==> src/rtl/graphics_rect_fill.sv <==
`timescale 1ns/1ps
// graphics_rect_fill
// Rasterises a solid, axis-aligned rectangle into a stream of pixel beats.
// Software writes two corner points and a color over an Avalon-MM CSR slave.
// Writing the color starts the fill. Pixels leave on an Avalon-ST source in
// row-major order: y is the outer loop and x is the inner loop, both ascending.
//
// Ports:
//   clk, reset_n          : system clock; asynchronous active-low reset
//   csr_address/write/... : CSR slave. Address 0 is POINT1, 1 is POINT2 and
//                           2 is COLOR. Reads return {31'b0, busy}.
//   csr_waitrequest       : holds a write off while a fill is in progress
//   st_data               : {zero padding, x, y, color}
//   st_valid/st_ready     : stream handshake
//   st_startofpacket      : first pixel of a rectangle
//   st_endofpacket        : last pixel of a rectangle
module graphics_rect_fill #(
  parameter int COORD_DATA_WIDTH  = 10,
  parameter int COLOR_DATA_WIDTH  = 12,
  parameter int MM_CSR_ADDR_WIDTH = 4,
  parameter int ST_DATA_WIDTH     = 32
) (
  input  logic                         clk,
  input  logic                         reset_n,
  input  logic [MM_CSR_ADDR_WIDTH-1:0] csr_address,
  input  logic                         csr_write,
  input  logic [31:0]                  csr_writedata,
  input  logic                         csr_read,
  output logic [31:0]                  csr_readdata,
  output logic                         csr_waitrequest,
  output logic [ST_DATA_WIDTH-1:0]     st_data,
  output logic                         st_valid,
  input  logic                         st_ready,
  output logic                         st_startofpacket,
  output logic                         st_endofpacket
);

  localparam int CW = COORD_DATA_WIDTH;
  localparam int KW = COLOR_DATA_WIDTH;

  localparam logic [MM_CSR_ADDR_WIDTH-1:0] ADDR_POINT1 = MM_CSR_ADDR_WIDTH'(0);
  localparam logic [MM_CSR_ADDR_WIDTH-1:0] ADDR_POINT2 = MM_CSR_ADDR_WIDTH'(1);
  localparam logic [MM_CSR_ADDR_WIDTH-1:0] ADDR_COLOR  = MM_CSR_ADDR_WIDTH'(2);

  localparam logic [1:0] S_IDLE  = 2'd0;
  localparam logic [1:0] S_SETUP = 2'd1;
  localparam logic [1:0] S_EMIT  = 2'd2;

  logic [1:0]      state_q, state_d;
  logic [2*CW-1:0] p1_q, p1_d, p2_q, p2_d;
  logic [KW-1:0]   color_q, color_d, fill_color_q, fill_color_d;
  logic [CW-1:0]   xmin_q, xmin_d, xmax_q, xmax_d;
  logic [CW-1:0]   ymin_q, ymin_d, ymax_q, ymax_d;
  logic [CW-1:0]   cur_x_q, cur_x_d, cur_y_q, cur_y_d;
  logic            st_valid_q, st_valid_d;
  logic            sop_q, sop_d, eop_q, eop_d;

  logic          busy, wr_accept;
  logic [CW-1:0] p1_x, p1_y, p2_x, p2_y;
  logic [CW-1:0] lo_x, hi_x, lo_y, hi_y;
  logic [CW-1:0] nx, ny;
  logic          unused_bits;

  // The read strobe is not needed: status is presented for any read cycle.
  assign unused_bits = ^{csr_read, csr_writedata};

  assign busy            = (state_q != S_IDLE);
  assign wr_accept       = csr_write && !busy;
  assign csr_waitrequest = csr_write && busy;
  assign csr_readdata    = {31'b0, busy};

  assign st_valid         = st_valid_q;
  assign st_startofpacket = sop_q;
  assign st_endofpacket   = eop_q;
  assign st_data          = ST_DATA_WIDTH'({cur_x_q, cur_y_q, fill_color_q});

  always_comb begin
    p1_x = p1_q[2*CW-1:CW];
    p1_y = p1_q[CW-1:0];
    p2_x = p2_q[2*CW-1:CW];
    p2_y = p2_q[CW-1:0];
    lo_x = (p1_x < p2_x) ? p1_x : p2_x;
    hi_x = (p1_x < p2_x) ? p2_x : p1_x;
    lo_y = (p1_y < p2_y) ? p1_y : p2_y;
    hi_y = (p1_y < p2_y) ? p2_y : p1_y;
  end

  always_comb begin
    state_d      = state_q;
    p1_d         = p1_q;
    p2_d         = p2_q;
    color_d      = color_q;
    fill_color_d = fill_color_q;
    xmin_d       = xmin_q;
    xmax_d       = xmax_q;
    ymin_d       = ymin_q;
    ymax_d       = ymax_q;
    cur_x_d      = cur_x_q;
    cur_y_d      = cur_y_q;
    st_valid_d   = st_valid_q;
    sop_d        = sop_q;
    eop_d        = eop_q;
    nx           = cur_x_q;
    ny           = cur_y_q;

    // Writes can only be accepted in IDLE, so the register file never
    // changes underneath a fill in progress.
    if (wr_accept) begin
      case (csr_address)
        ADDR_POINT1: p1_d = csr_writedata[2*CW-1:0];
        ADDR_POINT2: p2_d = csr_writedata[2*CW-1:0];
        ADDR_COLOR: begin
          color_d = csr_writedata[KW-1:0];
          state_d = S_SETUP;
        end
        default: ;
      endcase
    end

    case (state_q)
      S_SETUP: begin
        xmin_d       = lo_x;
        xmax_d       = hi_x;
        ymin_d       = lo_y;
        ymax_d       = hi_y;
        cur_x_d      = lo_x;
        cur_y_d      = lo_y;
        fill_color_d = color_q;
        // The first beat is registered here so it is valid as EMIT begins.
        st_valid_d   = 1'b1;
        sop_d        = 1'b1;
        eop_d        = (lo_x == hi_x) && (lo_y == hi_y);
        state_d      = S_EMIT;
      end
      S_EMIT: begin
        if (st_ready) begin
          if (eop_q) begin
            st_valid_d = 1'b0;
            sop_d      = 1'b0;
            eop_d      = 1'b0;
            state_d    = S_IDLE;
          end else begin
            // Equality tests only, so an all-ones xmax/ymax never wraps.
            if (cur_x_q == xmax_q) begin
              nx = xmin_q;
              ny = cur_y_q + 1'b1;
            end else begin
              nx = cur_x_q + 1'b1;
              ny = cur_y_q;
            end
            cur_x_d = nx;
            cur_y_d = ny;
            sop_d   = 1'b0;
            eop_d   = (nx == xmax_q) && (ny == ymax_q);
          end
        end
      end
      default: ;
    endcase
  end

  always_ff @(posedge clk or negedge reset_n) begin
    if (!reset_n) begin
      state_q      <= S_IDLE;
      p1_q         <= '0;
      p2_q         <= '0;
      color_q      <= '0;
      fill_color_q <= '0;
      xmin_q       <= '0;
      xmax_q       <= '0;
      ymin_q       <= '0;
      ymax_q       <= '0;
      cur_x_q      <= '0;
      cur_y_q      <= '0;
      st_valid_q   <= 1'b0;
      sop_q        <= 1'b0;
      eop_q        <= 1'b0;
    end else begin
      state_q      <= state_d;
      p1_q         <= p1_d;
      p2_q         <= p2_d;
      color_q      <= color_d;
      fill_color_q <= fill_color_d;
      xmin_q       <= xmin_d;
      xmax_q       <= xmax_d;
      ymin_q       <= ymin_d;
      ymax_q       <= ymax_d;
      cur_x_q      <= cur_x_d;
      cur_y_q      <= cur_y_d;
      st_valid_q   <= st_valid_d;
      sop_q        <= sop_d;
      eop_q        <= eop_d;
    end
  end

endmodule

==> config.mk <==
export PLATFORM = asap7
export DESIGN_NAME = graphics_rect_fill
export DESIGN_NICKNAME = d
export VERILOG_FILES = /design/src/rtl/graphics_rect_fill.sv
export SDC_FILE = /design/constraint.sdc
export NUM_CORES = 1
export LEC_CHECK = 0
export ABC_AREA = 1
export BUFFER_PORTS_ARGS = -buffer_cell BUFx2_ASAP7_75t_R
export CAP_MARGIN = 5
export CORE_ASPECT_RATIO = 1.5
export CORE_MARGIN = 1
export CORE_UTILIZATION = 54
export CORNER = BC
export DETAILED_ROUTE_END_ITERATION = 8
export PLACE_DENSITY = 0.79
export SKIP_CTS_REPAIR_TIMING = 1
export SLEW_MARGIN = 20
export SYNTH_ARGS = -nofsm -noshare
export SYNTH_HDL_FRONTEND = slang
export SYNTH_SLANG_ARGS = --single-unit
==> constraint.sdc <==
# times in ps, capacitances in fF
create_clock -name clk -period 240 [get_ports clk]
set_input_delay 24 -clock clk [delete_from_list [all_inputs] [get_ports clk]]
set_output_delay 24 -clock clk [all_outputs]
set_load 5 [all_outputs]
Yosys cells after proc, flatten, opt, wreduce, memory -nomap -nowiden
Index checks and enable logic that the tools add are counted.
Word-level totals
  register bits after elaboration: 119
  bits of input ports: 41
  output and inout bits: 68
  word-level logic and storage cells: 74
Cells by class
  add/sub/neg operators: 2
  order comparisons: 2
  eq/ne operators: 12
  muxes and demuxes: 31
  reductions and logical operators: 14
Operator list (count)
  10-bit 2-to-1 mux: 16
  10-bit equality test: 5
  10-bit one-hot mux with 2 select lines: 2
  10-bit by 1-bit adder with 10-bit output, second input constant: 2
  10-bit less-than comparator: 2
  2-bit 2-to-1 mux: 4
  2-bit AND reduction: 4
  2-bit inequality test, second input constant: 3
  1-bit one-hot mux with 2 select lines: 3
  3-bit AND reduction: 2
  1-bit 2-to-1 mux: 5
  4-bit by 1-bit equality test with 1-bit output, second input constant: 1
  4-bit by 2-bit equality test with 1-bit output, second input constant: 1
  1-bit logical AND: 4
  4-bit logical NOT: 1
  2-bit one-hot mux with 2 select lines: 1
  2-bit nonzero test: 2
  2-bit by 1-bit equality test with 1-bit output, second input constant: 1
  2-bit equality test, second input constant: 1
  1-bit logical NOT: 1

Longest topological paths before layout
Gate-level depths: netlist of the first run.
  depth after elaboration: 10
  depth in mapped cells: 16
  depth with buffers taken out: 14

Least setup slack after synthesis of the first run
OpenSTA, ideal clock, no wires.
  path kind: flip-flop to flip-flop
  start: reg cur_x_q[4]
  end: reg eop_q (netlist: st_endofpacket)
  library setup time: 15.0 ps
  arrival time: 244.6 ps
  data required time: 225.0 ps
  setup slack: -19.6 ps
  stages on the path, launching flop included: 13
  path buffers: 1
  period minus slack after synthesis: 259.6 ps
  cells stage by stage: DFFASRHQNx1 XOR2x2 NOR2x1 NAND2x2 NOR3x1 BUFx3 NAND3x1 NOR3x1 OAI21x1 NAND2x1 NOR2x1 NAND3x1 AOI21x1
On the way
  word-level cells in the longest chain between the ends: 10
  elaborated cells on any way between the ends: 16
  classes of those cells: add/sub (1); eq/ne (3); mux (11); reduce/logical (1)
Ends and longest elaborated chain
  start: declaration: RTL line 54  | logic [CW-1:0] cur_x_q, cur_x_d, cur_y_q, cur_y_d;
  start signal: assignment: RTL line 188  | cur_x_q <= cur_x_d;
  10-bit by 1-bit adder with 10-bit output or 10-bit equality test (tied branches): RTL line 148, 144
  10-bit 2-to-1 mux: RTL line 144  | if (cur_x_q == xmax_q) begin
  10-bit 2-to-1 mux: RTL line 137  | if (eop_q) begin
  10-bit 2-to-1 mux: RTL line 136  | if (st_ready) begin
  10-bit 2-to-1 mux: RTL line 120  | case (state_q)
  10-bit equality test: RTL line 154  | eop_d = (nx == xmax_q) && (ny == ymax_q);
  1-bit logical AND (*): RTL line 154
  1-bit 2-to-1 mux (*): RTL line 137
  1-bit 2-to-1 mux (*): RTL line 136
  1-bit one-hot mux with 2 select lines (*): RTL line 120
  end signal: assignment: RTL line 192  | eop_q <= eop_d;
  end: declaration: RTL line 56  | logic sop_q, sop_d, eop_q, eop_d;
Mark *: on every way between the ends. The rest lies on a longest branch, timed or not. The select of a mux whose other input is x is not followed.
A chain may end at the register's enable or synchronous reset.

Worst setup path in the final report of the first run
Ends and elaborated chain as after synthesis.

==> summary.md, run 1 <==
| Metric | Value |
|---|---|
| Main synth FF type | DFFASRHQNx1 |
| CP Launch Point | cur_x_q[4]$_DFFE_PN0P_ |
| Mapped Area | approximately 120 um^2 |
| RR Endpoint | st_endofpacket$_DFFE_PN0P_ |
| I/O pins | around 110 |
| Worst R2R Path Depth | 14 |
| GRT Residual Overflow | 0 |
| Largest net degree at the start of global routing | 45 |
| Max incr delay on CP | between 40 and 50 ps |
| Port Buffer Count | 64 |
| Gpl congestion | approximately 0.54 |
| Part of the power in registers | 21.9% |
| Largest delay contributor family on the critical path | simple AND/OR/NAND/NOR gates |
| Die W | about 14 um |
| Via/cell ratio | 6.30 |
| Synth Instances | 966 |
| # H-tree levels | 4 |
| Total Power | between 6000 and 7000 uW |
| Crit path DAT | 315 ps |
| Layout Skew | approximately 5.7 ps |
| First-pass GRT wire length | 3900 um |
| Peak supply drop | between 0.01 and 0.015 V |
| Leak Pwr | ~0.084 uW |
| CTS Sinks | around 120 |
| Psw | about 3200 uW |
| Seq. cell area | between 40 and 50 um^2 |
| TritonRoute pass-1 iters | 4 |
| CTS tree | built |
| Drt drc | 0 |
| Setup crit end | st_endofpacket$_DFFE_PN0P_ |
| Initial core utilization | between 50% and 60% |
| Final WS setup | -20.2 ps |
| CP bufs+invs | 2 |
| Max Cap Violations | 0 |
| Ys Warns | 1 |
| Worst Setup End Kind | flop |
| Flip-flop and latch count after synthesis | 119 |
| Buffer depth of the longest clock path | 2 |
| Share of post-route cells with drive strength above 1 | between 30% and 40% |
| Clk slew on worst S/H paths | about 12 ps |
| Sw Ratio | between 40% and 50% |
| Failing checks | negative setup slack |
| TNS Setup | -176 ps |
| Tot GR Track Use | 10.1% |
| # nets final | about 1400 |
| Hold Vio Cnt, Final | 0 |
| Crit Path Category | reg -> reg |
| Comb power frac | between 60% and 70% |
| Fmax | between 3 and 4 GHz |
| Normalized max-slew margin | between 60% and 70% |
| Startpoint types | flop |
| Clock root cell | BUFx4 |
| Average wire per standard cell | roughly 1.7 um |
| Worst Tran Pin Value | approximately 120 ps |
| DR vias | between 9000 and 10000 |
| Reg2reg start | cur_x_q[4]$_DFFE_PN0P_ |
| Period utilisation layout | 108% |
| Synth-to-Final Area Change | 27.9% |
| Run status | finished, violations left |
| Final Setup Violations | 30 |
| Fill cells | 1130 |
| Worst path depth | 14 |
| FF-to-FF setup slack | -20 ps |
| CP max FO | 7 |
| Total wire length | about 2500 um |
| Initial drt markers | 185 |
| Share of flip-flops with an asynchronous set or reset | 100% |
| Register area share after synthesis | 36.5% |
| Slew Viols, Final | 0 |
| CP cell instances | XOR2x2 > NOR2x1 > NAND2x2 > NOR2x2 > NAND2x2 > BUFx6f > BUFx6f > OAI21x1 > NAND3x1 > AOI21x1 > NAND2x1 > NOR2x1 > NAND3x1 > AOI21x1 |
| CP max stage cell | DFFASRHQNx1 |
| Die height | 20.5 um |
| Pwr/cell area | between 40000 and 50000 nW/um^2 |
| WP data required | between 200 and 300 ps |
| Hpwl dp | ~1900 um |
| Pre-CTS WS | -12.9 ps |
| Cell internal pwr | roughly 3800 uW |
| Worst-Skew Late Latency | 64 ps |
| Area occupied by multi-input gates | roughly 67 um^2 |
| Row count | 68 |
| Fin crit period | about 260 ps |
| Area of the core | 226 um^2 |
| Die ar. | approximately 290 um^2 |
| CTS Buf Count | 17 |
| Number of global-route vias before repair | just over 8000 |
| Syn_area_per_cell | ~0.13 um^2 |
| HP Class | in -> reg |
| Clk network pwr share | 12.0% |
| RSZ-0062 raised after global routing | yes |
| Antenna cells | 0 |
| Netlist cell types | 36 |
| Routed Antenna Nets | 0 |
[cells by family after synthesis]
family	after synthesis	share of synthesized area, %
buf+inv	224	10.1
compound gates	257	22.5
flops	119	36.5
simple gates	320	25.2
fa+ha+maj	6	0.636
xor+xnor	38	4.97
other cells	2	0.0707
[power by group through the flow]
stage,sequential [uW],combinational (uW),clock (uW)
2_1_floorplan,1540,3260,0
3_3_place_gp,1510,4130,0
3_5_place_dp,1520,4170,0
4_1_cts,1510,4180,833
5_1_grt,1540,4750,860
6_report,1510,4580,830
[per-stage QoR]
step | area, um^2 | hold WS (ps) | utilization, % | instances
after floorplan | 131 | 7.10 | - | 1114
after global placement | 145 | 31.5 | 64.3 | 1367
after detailed placement | 145 | 31.8 | 64.3 | 1367
after CTS | 151 | -34.5 | 66.7 | 1399
after global routing | 158 | -0.132 | 70.0 | 1483
final | 158 | 1.89 | 70.0 | 1483
[area by class of cell]
cell class                 count  share of cell area [%]
multi-input combinational    621                    42.2
timing repair buffer         281                    15.2
inverter                     144                    4.06
tie                          150                    4.14
sequential                   119                    28.5
tap                          136                    2.50
clock buffer                  18                    2.24
clock inverter                14                    1.13
[cells in the final DEF (no fill, tap or decap), drive strengths merged]
cell	n
BUF	299
INV	156
NOR2	150
DFFASRHQN	119
TIEHI	119
AO21	114
NAND2	99
OAI21	46
AOI21	36
TIELO	31
XOR2	27
OAI22	21
NAND3	19
OA21	16
AND2	16
NOR3	16
AND3	14
XNOR2	11
AO22	10
AOI211	9
MAJ	6
AOI22	3
OR3	2
OR4	2
CKINVDC	2
AO221	1
AND4	1
AOI221	1
AND5	1
[synthesized netlist by cell type, types with 14 or more instances]
master,instances,area (um^2)
AND2x2,16,1.40
NAND2x1,96,8.40
XOR2x2,23,3.69
NAND3x1,18,2.89
INVx1,143,6.25
AOI21x1,36,4.20
NOR3x1,16,2.57
OAI22x1,21,3.06
BUFx2,68,4.96
AO21x1,114,9.97
OA21x2,16,1.63
AND3x1,14,1.22
OAI21x1,46,5.37
NOR2x1,146,12.8
DFFASRHQNx1,119,45.1
[worst min-delay path by stage]
stage / startpoint / end / slack (ps) / cells past startpoint
after floorplan: reset_n / color_q[0]$_DFFE_PN0P_ / 7 / 0
after global routing: csr_writedata[4] / color_q[4]$_DFFE_PN0P_ / -0.1 / 4
final: csr_writedata[14] / p1_q[14]$_DFFE_PN0P_ / 2 / 5
after global placement: reset_n / fill_color_q[6]$_DFFE_PN0P_ / 31 / 1
after detailed placement: reset_n / fill_color_q[6]$_DFFE_PN0P_ / 32 / 1
after CTS: reset_n / fill_color_q[6]$_DFFE_PN0P_ / -34 / 1
[flip-flops by register name (all words and copies together) (netlist names)]
name and flops:
ymax_q 10, state_q 2, xmax_q 10, p2_q 20, cur_x_q 10, cur_y_q 10, st_endofpacket 1, color_q 12
fill_color_q 12, st_valid 1, st_startofpacket 1, xmin_q 10, p1_q 20
[tightest hold or removal path: cells and delay by family]
kind	cells	cell delay (ps)
compound gates	1	13
simple gates	1	9
buf+inv	3	31
[layer usage]
metal  GRT usage, %  routed length [um]
M2             21.9                 856
M3             21.7                1380
M4             2.85                 230
M5             2.38                  53
M6                0                   0
M7                0                   0
Power figures use the tool's default switching activity.
==> inputs of run 2 (changes only) <==
--- a/config.mk
+++ b/config.mk
@@ -6,15 +6,14 @@
 export NUM_CORES = 1
 export LEC_CHECK = 0
 export ABC_AREA = 1
-export BUFFER_PORTS_ARGS = -buffer_cell BUFx2_ASAP7_75t_R
 export CAP_MARGIN = 5
 export CORE_ASPECT_RATIO = 1.5
 export CORE_MARGIN = 1
-export CORE_UTILIZATION = 54
+export CORE_UTILIZATION = 55
 export CORNER = BC
 export DETAILED_ROUTE_END_ITERATION = 8
-export PLACE_DENSITY = 0.79
-export SKIP_CTS_REPAIR_TIMING = 1
+export DONT_BUFFER_PORTS = 1
+export PLACE_DENSITY = 0.76
 export SLEW_MARGIN = 20
 export SYNTH_ARGS = -nofsm -noshare
 export SYNTH_HDL_FRONTEND = slang
==> run 2 against run 1 <==
Compared with the run above: the run still ends with negative setup slack unresolved; combinational power shrank 2%; largest power group unchanged; die area shrank 1.6%; power grew 0.33%.
==> summary.md, run 2 (same netlist as run 1, synthesis figures left out) <==
| Metric | Value |
|---|---|
| Run status | finished, violations left |
| Failing checks | negative setup slack |
| Final WS setup | -17.8 ps |
| Worst Tran Pin Value | between 200 and 250 ps |
| Via/cell ratio | 6.30 |
| Hold Vio Cnt, Final | 0 |
| First-pass GRT wire length | between 4000 and 5000 um |
| Leak Pwr | about 0.083 uW |
| Crit Path Category | reg -> reg |
| Area of the core | approximately 220 um^2 |
| Initial core utilization | between 50% and 60% |
| Die height | around 20 um |
| Port Buffer Count | 0 |
| Startpoint types | flop |
| Gpl congestion | 0.542 |
| WHS | 2.58 ps |
| TritonRoute pass-1 iters | 4 |
| Clk slew on worst S/H paths | 12 ps |
| Commonest cells after routing, fill and taps aside | NOR2x1 (143), BUFx3 (143), INVx1 (137) |
| WP data required | slightly below 300 ps |
| CP cell instances | BUFx3 > XNOR2x2 > NAND2x1 > NOR2x1 > NAND2x1 > BUFx6f > BUFx3 > NOR3x1 > OAI21x1 > NAND2x1 > NAND3x1 > NOR3x1 > NAND3x1 > AOI21x1 |
| DR vias | between 9000 and 10000 |
| CP bufs+invs | 3 |
| Fin crit period | between 200 and 300 ps |
| CTS Sinks | ~120 |
| Design area | 157 um^2 |
| # H-tree levels | 4 |
| Largest net degree at the start of global routing | 66 |
| Hpwl dp | between 1500 and 2000 um |
| Final Setup Violations | 28 |
| Average wire per standard cell | about 1.7 um |
| # nets final | 1352 |
| Layout Skew | approximately 4.3 ps |
| Pre-CTS WS | -15.1 ps |
| Peak supply drop | approximately 0.011 V |
| I/O pins | about 110 |
| Pwr/cell area | around 44000 nW/um^2 |
| GRT Residual Overflow | 0 |
| Slew Viols, Final | 0 |
| Drt drc | 0 |
| Worst Setup End Kind | flop |
| Area post-placement | 142 um^2 |
| Clock root cell | BUFx4 |
| Max incr delay on CP | 47 ps |
| Fmax | 3.88 GHz |
| CTS tree | built |
| Max Cap Violations | 0 |
| Largest registers | p1_q (20), p2_q (20) |
| Tot GR Track Use | 11.1% |
| CTS Buf Count | 17 |
| Die W | 14.2 um |
| RSZ-0062 raised after global routing | yes |
| CP max FO | 7 |
| Worst-Skew Late Latency | ~63 ps |
| Antenna cells | 0 |
| Buffer depth of the longest clock path | 2 |
| Most common cell on crit path | NAND2x1 |
| Period utilisation layout | 107% |
| CP max stage cell | DFFASRHQNx1 |
| Initial drt markers | ~140 |
| Share of post-route cells with drive strength above 1 | between 20% and 30% |
| Crit path DAT | between 300 and 400 ps |
| Routed Antenna Nets | 0 |
| TNS Setup | -279 ps |
| Total wire length | about 2500 um |
| Number of global-route vias before repair | about 8600 |
| Normalized max-slew margin | 32.9% |
| Synth-to-Final Area Change | 26.7% |
| Row count | 67 |
| Largest delay contributor family on the critical path | simple AND/OR/NAND/NOR gates |
| HP Class | in -> reg |
| Die ar. | 290 um^2 |
[run 2: cell type report]
class                           instances  area (um^2)
Clock buffer                           24         4.94
Clock inverter                          7        0.642
Fill cell                            1139         64.0
Inverter                              144         6.43
Multi-Input combinational cell        622         66.9
Sequential cell                       119         45.1
Tap cell                              134         3.91
Tie cell                              150         6.56
Timing Repair Buffer                  257         22.3
[run 2: path summary, 6_finish.rpt]
path / startpoint / endpoint / slack (ps) / depth (start not counted)
max in group asynchronous: reset_n / p2_q[11]$_DFFE_PN0P_ / 125 / 5
worst min register to register: ymax_q[4]$_DFFE_PN0P_ / ymax_q[4]$_DFFE_PN0P_ / 43 / 1
worst max register to register: cur_x_q[0]$_DFFE_PN0P_ / st_endofpacket$_DFFE_PN0P_ / -18 / 14
worst min-delay path: csr_writedata[6] / p2_q[6]$_DFFE_PN0P_ / 3 / 5
min in group asynchronous: reset_n / cur_y_q[2]$_DFFE_PN0P_ / 6 / 4
worst max-delay path: cur_x_q[0]$_DFFE_PN0P_ / st_endofpacket$_DFFE_PN0P_ / -18 / 14
[run 2: metrics by stage]
stage | total power [uW] | util, % | instances
after floorplan | 4810 | - | 1114
after global placement | 5560 | 64.1 | 1313
after detailed placement | 5600 | 64.1 | 1313
after CTS | 6810 | 70.5 | 1449
after global routing | 7190 | 71.0 | 1457
final | 6950 | 71.0 | 1457
[run 2: what timing repair did]
action,4_1_cts,5_1_grt
gates cloned,3,2
setup buffers,8,6
pin swaps,11,8
hold buffers,94,0
endpoints found under the setup margin,31,39
hold endpoints to repair,174,0
[run 2: worst reg2reg max path, stage delays in order (launching register included)]
cell	delay (ps)
DFFASRHQNx1	47
BUFx3	20
XNOR2x2	26
NAND2x1	11
NOR2x1	10
NAND2x1	15
BUFx6f	19
BUFx3	16
NOR3x1	8
OAI21x1	11
NAND2x1	12
NAND3x1	16
NOR3x1	14
NAND3x1	16
AOI21x1	8
[run 2: routing by layer]
metal / global-route usage [%] / routed length (um) / vias to the layer above
M6: 0 / 0 / 0
M5: 2.51 / 62 / 0
M7: 0 / 0 / -
M1: - / - / 3585
M4: 2.85 / 254 / 74
M2: 23.7 / 843 / 5006
M3: 24.6 / 1370 / 521
[run 2: power by group]
| group | leakage (uW) | internal, uW | total (uW) | switching, uW |
|---|---|---|---|---|
| Clock | 0.00522 | 598 | 934 | 336 |
| Sequential | 0.0133 | 1200 | 1510 | 309 |
| Combinational | 0.0648 | 2040 | 4500 | 2460 |
==> inputs of run 3 (changes only) <==
--- a/config.mk
+++ b/config.mk
@@ -13,7 +13,9 @@
 export CORNER = BC
 export DETAILED_ROUTE_END_ITERATION = 8
 export DONT_BUFFER_PORTS = 1
+export GPL_ROUTABILITY_DRIVEN = 0
 export PLACE_DENSITY = 0.76
+export REMOVE_ABC_BUFFERS = 1
 export SLEW_MARGIN = 20
 export SYNTH_ARGS = -nofsm -noshare
 export SYNTH_HDL_FRONTEND = slang
==> run 3 against run 2 <==
Compared with the run above: the flow still finishes with violations (negative setup slack); power grew 2.1%; utilization grew 0.80 points; first-iteration DRC count grew 5.0%; routed wire length grew 8.0%; count of clock-buffer cells in the layout shrank 2; cell count grew 0.75%.
==> summary.md, run 3 (same netlist as run 1, synthesis figures left out) <==
| Metric | Value |
|---|---|
| Fmax | 3.82 GHz |
| Average wire per standard cell | 1.86 um |
| Area of the core | about 220 um^2 |
| Hpwl dp | ~1900 um |
| Via/cell ratio | approximately 6.4 |
| Normalized max-slew margin | about half |
| # H-tree levels | 4 |
| Min-delay src | csr_writedata[6] |
| Run status | finished, violations left |
| Initial drt markers | 148 |
| Row count | 67 |
| Area post-placement | between 100 and 150 um^2 |
| Share of post-route cells with drive strength above 1 | just over 30% |
| Largest net degree at the start of global routing | between 70 and 80 |
| WHS Endpoint | p2_q[6]$_DFFE_PN0P_ |
| Antenna cells | 0 |
| Crit Path Category | reg -> reg |
| RSZ-0062 raised after global routing | yes |
| Tot GR Track Use | 12.0% |
| Worst Setup End Kind | flop |
| Largest registers | p1_q (20), p2_q (20) |
| Peak supply drop | around 0.012 V |
| HP Class | in -> reg |
| Worst-Skew Late Latency | 63 ps |
| CTS tree | built |
| Leak Pwr | ~0.085 uW |
| Pwr/cell area | 44800 nW/um^2 |
| Die ar. | between 200 and 300 um^2 |
| WP data required | roughly 300 ps |
| # nets final | roughly 1400 |
| Fin crit period | approximately 260 ps |
| Number of global-route vias before repair | approximately 9100 |
| Initial core utilization | between 50 and 60% |
| Worst Tran Pin Value | 155 ps |
| Finished Layout Cells | about 1500 |
| Max incr delay on CP | ~46 ps |
| Period utilisation layout | 109% |
| Reg2reg start | xmax_q[4]$_DFFE_PN0P_ |
| Slew Viols, Final | 0 |
| Max Cap Violations | 0 |
| Routed Antenna Nets | 0 |
| Total wire length | 2730 um |
| Commonest cells after routing, fill and taps aside | BUFx3 (150), NOR2x1 (141), INVx1 (140) |
| CP bufs+invs | 3 |
| CP max FO | 5 |
| Die height | ~20 um |
| Port Buffer Count | 0 |
| Die W | ~14 um |
| First-pass GRT wire length | between 4000 and 5000 um |
| Total Power | roughly 7100 uW |
| Crit path DAT | approximately 320 ps |
| Final WS setup | -21.5 ps |
| Worst R2R Path Depth | 15 |
| Largest delay contributor family on the critical path | simple AND/OR/NAND/NOR gates |
| TritonRoute pass-1 iters | 4 |
| CP cell instances | XOR2x2 > NOR2x2 > NAND2x2 > NOR2x2 > NAND2x2 > BUFx6f > BUFx6f > BUFx3 > NOR3x1 > OAI21x1 > AOI21x1 > NAND2x1 > NOR2x1 > NAND3x1 > AOI21x1 |
| FF-to-FF setup slack | -21 ps |
| Failing checks | negative setup slack |
| Drt drc | 0 |
| Clk slew on worst S/H paths | roughly 12 ps |
| Buffer depth of the longest clock path | 2 |
| Startpoint types | flop |
| Clock root cell | BUFx4 |
| Final Setup Violations | 32 |
| GRT Residual Overflow | 0 |
| Design area | between 150 and 200 um^2 |
| DR vias | about 9400 |
| Layout Skew | 4.50 ps |
| I/O pins | 109 |
| Hold Vio Cnt, Final | 0 |
| Leading cell type in the layout, fill and taps excluded | BUFx3 |
| RR Endpoint | st_endofpacket$_DFFE_PN0P_ |
| Hold Path Cell Cnt | 5 |
| CP max stage cell | DFFASRHQNx1 |
| CTS Buf Count | 17 |
| CTS Sinks | 119 |
| Synth-to-Final Area Change | 28.1% |
| Placed cells | 1314 |
==> run 3: changes by cell type in the layout (fill, tap and decap cells not counted), moves of 3 or more <==
cell,before,now
BUFx3,143,150
BUFx6f,18,25
INVx1,137,140
INVx2,6,3
INVx4,4,0
INVx5,3,7
==> run 3: worst max path at each step <==
stage	slack (ps)	cells after the start	to	from
detailed placement	-14	14	st_endofpacket$_DFFE_PN0P_	xmax_q[9]$_DFFE_PN0P_
CTS	-15	14	st_endofpacket$_DFFE_PN0P_	xmax_q[4]$_DFFE_PN0P_
global route	-29	15	st_endofpacket$_DFFE_PN0P_	xmax_q[4]$_DFFE_PN0P_
global placement	-12	14	st_endofpacket$_DFFE_PN0P_	xmax_q[9]$_DFFE_PN0P_
floorplan	-323	8	cur_x_q[9]$_DFFE_PN0P_	state_q[1]$_DFF_PN0_
finish	-21	15	st_endofpacket$_DFFE_PN0P_	xmax_q[4]$_DFFE_PN0P_
==> run 3: power breakdown <==
| group | switching, uW | total (uW) | internal [uW] | leakage (uW) |
|---|---|---|---|---|
| combinational | 2530 | 4670 | 2140 | 0.0670 |
| sequential | 309 | 1510 | 1200 | 0.0133 |
| clock | 361 | 914 | 554 | 0.00504 |
| total | 3200 | 7100 | 3890 | 0.0854 |
==> run 3: repair_timing <==
item	CTS	global route
hold endpoints to repair	174	1
hold buffers	90	1
pin swaps	16	34
setup buffers	15	11
cloned	5	1
setup endpoints to repair	42	46
==> run 3: final cells by class <==
cell class,instances,area (um^2)
flip-flops and latches,119,45.1
well taps,134,3.91
tie cells,150,6.56
inverters,144,6.37
repair buffers,268,23.7
clock buffers,22,4.48
multi-input cells,621,67.2
fillers,1070,62.2
clock inverters,10,1.18
==> run 3: worst register-to-register path: stages, from the launching register on <==
cell         delay (ps)
DFFASRHQNx1          46
XOR2x2               33
NOR2x2                9
NAND2x2              14
NOR2x2               13
NAND2x2              13
BUFx6f               16
BUFx6f               15
BUFx3                16
NOR3x1                9
OAI21x1              12
AOI21x1              10
NAND2x1              10
NOR2x1               12
NAND3x1              19
AOI21x1               9
==> run 3: per-layer routing <==
metal | vias to the layer above | routed length, um | share of wire [%] | global-route usage [%]
M5 | 0 | 60 | 2.2 | 2.41
M1 | 3605 | - | - | -
M2 | 5183 | 873 | 32 | 25.0
M6 | 0 | 0 | 0 | 0
M7 | - | 0 | 0 | 0
M3 | 568 | 1510 | 55 | 27.4
M4 | 70 | 287 | 11 | 3.13
==> run 3: per-stage QoR <==
| stage | worst slack (ps) | utilization [%] | setup TNS (ps) | hold WS, ps |
|---|---|---|---|---|
| after CTS | -15.3 | 71.0 | -95.5 | 0.164 |
| after detailed placement | -14.1 | 64.0 | -144 | 15.1 |
| after global placement | -11.6 | 64.0 | -108 | 13.4 |
| final | -21.5 | 71.8 | -201 | 2.05 |
| after floorplan | -323 | - | -10714 | 7.10 |
| after global routing | -29.3 | 71.8 | -534 | 0.588 |
